$ cat config.mk
export PLATFORM = ihp-sg13g2
export DESIGN_NAME = stream_controller_fork_join
export DESIGN_NICKNAME = d
export VERILOG_FILES = /design/src/rtl/stream_controller_fork_join.sv
export SDC_FILE = /design/constraint.sdc
export NUM_CORES = 1
export LEC_CHECK = 0
export BUFFER_PORTS_ARGS = -buffer_cell sg13g2_buf_2
export CORE_AREA = 24 24 87 90
export CTS_CLUSTER_SIZE = 5
export DETAILED_ROUTE_END_ITERATION = 16
export DIE_AREA = 0 0 111 114
export PLACE_DENSITY = 0.74
export SLEW_MARGIN = 5
export SYNTH_ARGS = -nofsm -noshare
export SYNTH_HDL_FRONTEND = slang
export SYNTH_HIERARCHICAL = 1
export SYNTH_SLANG_ARGS = --single-unit
$ cat constraint.sdc
create_clock -name clk -period 2.08 [get_ports clk]
set_clock_uncertainty 0.2 [all_clocks]
set_input_delay 0.416 -clock clk [delete_from_list [all_inputs] [get_ports clk]]
set_output_delay 0.416 -clock clk [all_outputs]
set_load 0.05 [all_outputs]
$ cat src/rtl/stream_controller_fork_join.sv
// Join/fork valid-ready handshake controller: joins consumed inputs, forks into
// independently draining registered output valids, with a saturating stall counter.

module stream_controller_fork_join_slot #(
    parameter bit PIPELINE_READY = 1'b1
) (
    input  logic clk,
    input  logic rst,
    input  logic fire_i,
    input  logic produce_i,
    input  logic ready_i,
    output logic valid_o,
    output logic free_o
);
    logic valid_q, valid_d;

    always_comb begin
        valid_d = valid_q;
        if (fire_i && produce_i) valid_d = 1'b1;
        else if (ready_i)        valid_d = 1'b0;
    end

    always_ff @(posedge clk or negedge rst) begin
        if (!rst) valid_q <= 1'b0;
        else      valid_q <= valid_d;
    end

    // PIPELINE_READY=0 drops outputs_ready from the free term, cutting the ready->ready path.
    if (PIPELINE_READY) begin : g_pipe
        assign free_o = !valid_q || ready_i;
    end else begin : g_nopipe
        assign free_o = !valid_q;
    end

    assign valid_o = valid_q;
endmodule

module stream_controller_fork_join #(
    parameter int unsigned NUM_INPUTS     = 2,
    parameter int unsigned NUM_OUTPUTS    = 2,
    parameter bit          PIPELINE_READY = 1'b1,
    parameter int unsigned STALL_WIDTH    = 16
) (
    input  logic                   clk,
    input  logic                   rst,
    input  logic [NUM_INPUTS-1:0]  inputs_valid,
    output logic [NUM_INPUTS-1:0]  inputs_ready,
    output logic [NUM_OUTPUTS-1:0] outputs_valid,
    input  logic [NUM_OUTPUTS-1:0] outputs_ready,
    input  logic [NUM_INPUTS-1:0]  consume,
    input  logic [NUM_OUTPUTS-1:0] produce,
    output logic                   enable,
    input  logic                   stall_clear,
    output logic [STALL_WIDTH-1:0] stall_count
);
    logic [NUM_OUTPUTS-1:0] free;
    logic                   stall;
    logic [STALL_WIDTH-1:0] stall_cnt_q, stall_cnt_d;

    for (genvar j = 0; j < NUM_OUTPUTS; j++) begin : g_out
        stream_controller_fork_join_slot #(
            .PIPELINE_READY(PIPELINE_READY)
        ) u_slot (
            .clk      (clk),
            .rst      (rst),
            .fire_i   (enable),
            .produce_i(produce[j]),
            .ready_i  (outputs_ready[j]),
            .valid_o  (outputs_valid[j]),
            .free_o   (free[j])
        );
    end

    // Unconsumed inputs and unproduced outputs never block a fire.
    assign enable       = (&(inputs_valid | ~consume)) && (&(free | ~produce));
    assign inputs_ready = {NUM_INPUTS{enable}} & consume;
    assign stall        = !enable && (|(inputs_valid & consume));

    always_comb begin
        stall_cnt_d = stall_cnt_q;
        if (stall_clear)
            stall_cnt_d = '0;
        else if (stall && (stall_cnt_q != {STALL_WIDTH{1'b1}}))
            stall_cnt_d = stall_cnt_q + 1'b1;
    end

    always_ff @(posedge clk or negedge rst) begin
        if (!rst) stall_cnt_q <= '0;
        else      stall_cnt_q <= stall_cnt_d;
    end

    assign stall_count = stall_cnt_q;
endmodule
==> reports/metrics.cfg <==
[status]
status=finished, final reports clean

[timing]
slew_headroom_pct=92.6
finalCriticalPeriod_ns=1.78
finalSetupTns_ns=0
drv_fanout=0
setup_viol=0
worstMarginPinSlew_ns=0.187
rsz0062_at_grt=false
finalMaxSlewViolations=0
timing.hold.ws_ns=0.0938
fmax_mhz=561
layout_setup_ws_ns=0.299
hold_viol_final=0
finalCritPeriodShare_pct=85.6

[detailed_routing]
ant_nets=0
drtIter0Drc=68
post_drt_wl_per_cell_um=24.7
dr.pass1.iters=4
postRouteWirelength_um=3800
num_vias=905
drc=0
via_per_inst=5.88

[floorplan]
coreArea_mm2=0.00380
fp.dieW_um=111
fp-row-count=16
ioPinCount=32
start_util_pct=48.8
nWellTaps=0
die_area_mm2=0.0127
die_h_um=114

[synthesis]
synth_area_per_cell_um2=16.4
yosysTopAreaCell=dfrbpq_1
synth.yosys.seq_area_share_pct=47.6
syn-num-nets=124
yosys-top-cells-count=dfrbpq_1 (18), nor2_1 (9), a21oi_1 (8), nand3_1 (8)
yosys_warnings=5
yosys-top-cells-area=dfrbpq_1 (48%), mux2_1 (5.9%), a21oi_1 (3.9%)
yosysTopAreaCellShare_pct=47.6
ys.flop_type=dfrbpq_1
yosysMostFrequentCell=dfrbpq_1
ys_seq_elements=18
synth_area_mm2=0.00185
syn_inst=113
synthDistinctLibCells=26

[grt]
grt_pass1_wl_um=5800
grt.overflow.total=0
grt_pass1_vias=952
grt_antenna_before_repair=0
grt_max_degree=9
track_usage_pct=4.39

[critical_path]
crit_arrival_ns=1.17
path_max_fanout=4
cp-start-kind=primary input
end_kind=primary output
crit_type=primary input to primary output
required_ns=1.46

[finish]
nFillCells=211
diodes=0
fin_nets=165
drive_gt1_share_pct=27.9
syn2layout_area_growth_pct=18.5

[placement]
port_buffers=31
dp_worst_setup_slack_ns=0.305
hpwl_um=3050
gp_congestion=0.561

[pwr]
power.leakage_nw=110
pwr_density_cell_mw_per_mm2=310
max-vdd-ir-drop_uv=1800

[min_path]
min_path_type=register to register

[cts]
cts_buffers=5
cts_root_buffer=buf_2
cts_setup_buffers=0
clkSinkCount=18
cts_tree=built
clk_path_buf_depth=2
h-tree-depth=2
clk_pin_slew_ns=0.06
cts-resized-gates=0
cts_hold_buf=0
clkLatencyLatePin_ns=0.20

[run]
max_cap_violations=0

==> flip-flops by register name (all words and copies together) (netlist names) <==
| signal | count |
|---|---|
| g_out.u_slot/valid_o | 2 |
| stall_count | 16 |
==> layer usage <==
| metal | vias to the layer above | track usage [%] | wire length, um |
|---|---|---|---|
| Metal1 | 492 | - | - |
| Metal2 | 403 | 10.3 | 1900 |
| Metal3 | 8 | 7.59 | 1850 |
| Metal4 | 2 | 0 | 39 |
| Metal5 | - | 0 | 7 |
==> per-stage QoR <==
step	area (um^2)	power [W]	std cells	utilization (%)
2_1_floorplan	1850	0.000529	113	-
3_3_place_gp	2140	0.000556	147	56.3
3_5_place_dp	2140	0.000558	147	56.3
4_1_cts	2200	0.000683	154	57.8
5_1_grt	2200	0.000704	154	57.8
6_report	2200	0.000680	154	57.8
==> worst paths after layout <==
| check | from | endpoint | slack [ns] | depth (start not counted) |
|---|---|---|---|---|
| setup / recovery | outputs_ready[1] | inputs_ready[1] | 0.30 | 7 |
| hold / removal | g_out[1].u_slot/valid_o | g_out[1].u_slot/valid_o | 0.09 | 2 |
| setup reg to reg | g_out[0].u_slot/valid_o | stall_count[8] | 0.65 | 7 |
| hold reg to reg | g_out[1].u_slot/valid_o | g_out[1].u_slot/valid_o | 0.09 | 2 |
| max in group asynchronous | rst | stall_count[6] | 1.16 | 2 |
| min in group asynchronous | rst | stall_count[3] | 0.27 | 1 |
==> worst max-delay path: stages <==
cell and delay (ns):
buf_2 0.05, nand2b_2 0.08, nand2b_1 0.08, nand3_1 0.10, a21oi_1 0.16, and2_1 0.13
buf_2 0.14
==> placed cells by master, fill, tap and decap left out, drive strengths merged, types with 5 or more instances in the layout <==
cell type  netlist  final
nor2            10     10
a21oi            9      9
nor3             7      7
buf              3     42
nand3            8      8
mux2             6      6
nor2b            7      7
nand2            9      9
dfrbpq          18     18
inv              6      8
nand2b           5      5
and2             7      7
==> logic make-up (layout without fill, tap and decap cells) <==
logic type | Yosys count | count (layout) | synth area share, %
and+or+nand+nor | 64 | 64 | 33.1
DFF | 18 | 18 | 47.6
AOI/OAI and AO/OA | 14 | 14 | 8.12
buffers and inverters | 9 | 50 | 3.82
muxes | 6 | 6 | 5.87
xor gates and xnor gates | 2 | 2 | 1.57
==> power by group <==
| group | switching (W) | total [W] | internal (W) |
|---|---|---|---|
| Clock | 0.0000804 | 0.000131 | 0.0000507 |
| Combinational | 0.0000475 | 0.0000710 | 0.0000234 |
| Sequential | 0.00000384 | 0.000478 | 0.000474 |
| Total | 0.000132 | 0.000680 | 0.000548 |
==> area by class of cell <==
cell class / count / area (um^2) / share of cell area, %
flip-flops and latches: 18 / 882 / 40.1
clock inverters: 2 / 10.9 / 0.495
multi-input cells: 86 / 902 / 41.0
clock buffers: 5 / 45.4 / 2.06
repair buffers: 37 / 325 / 14.8
inverters: 6 / 32.7 / 1.49
(Power assumes the default switching activity.)
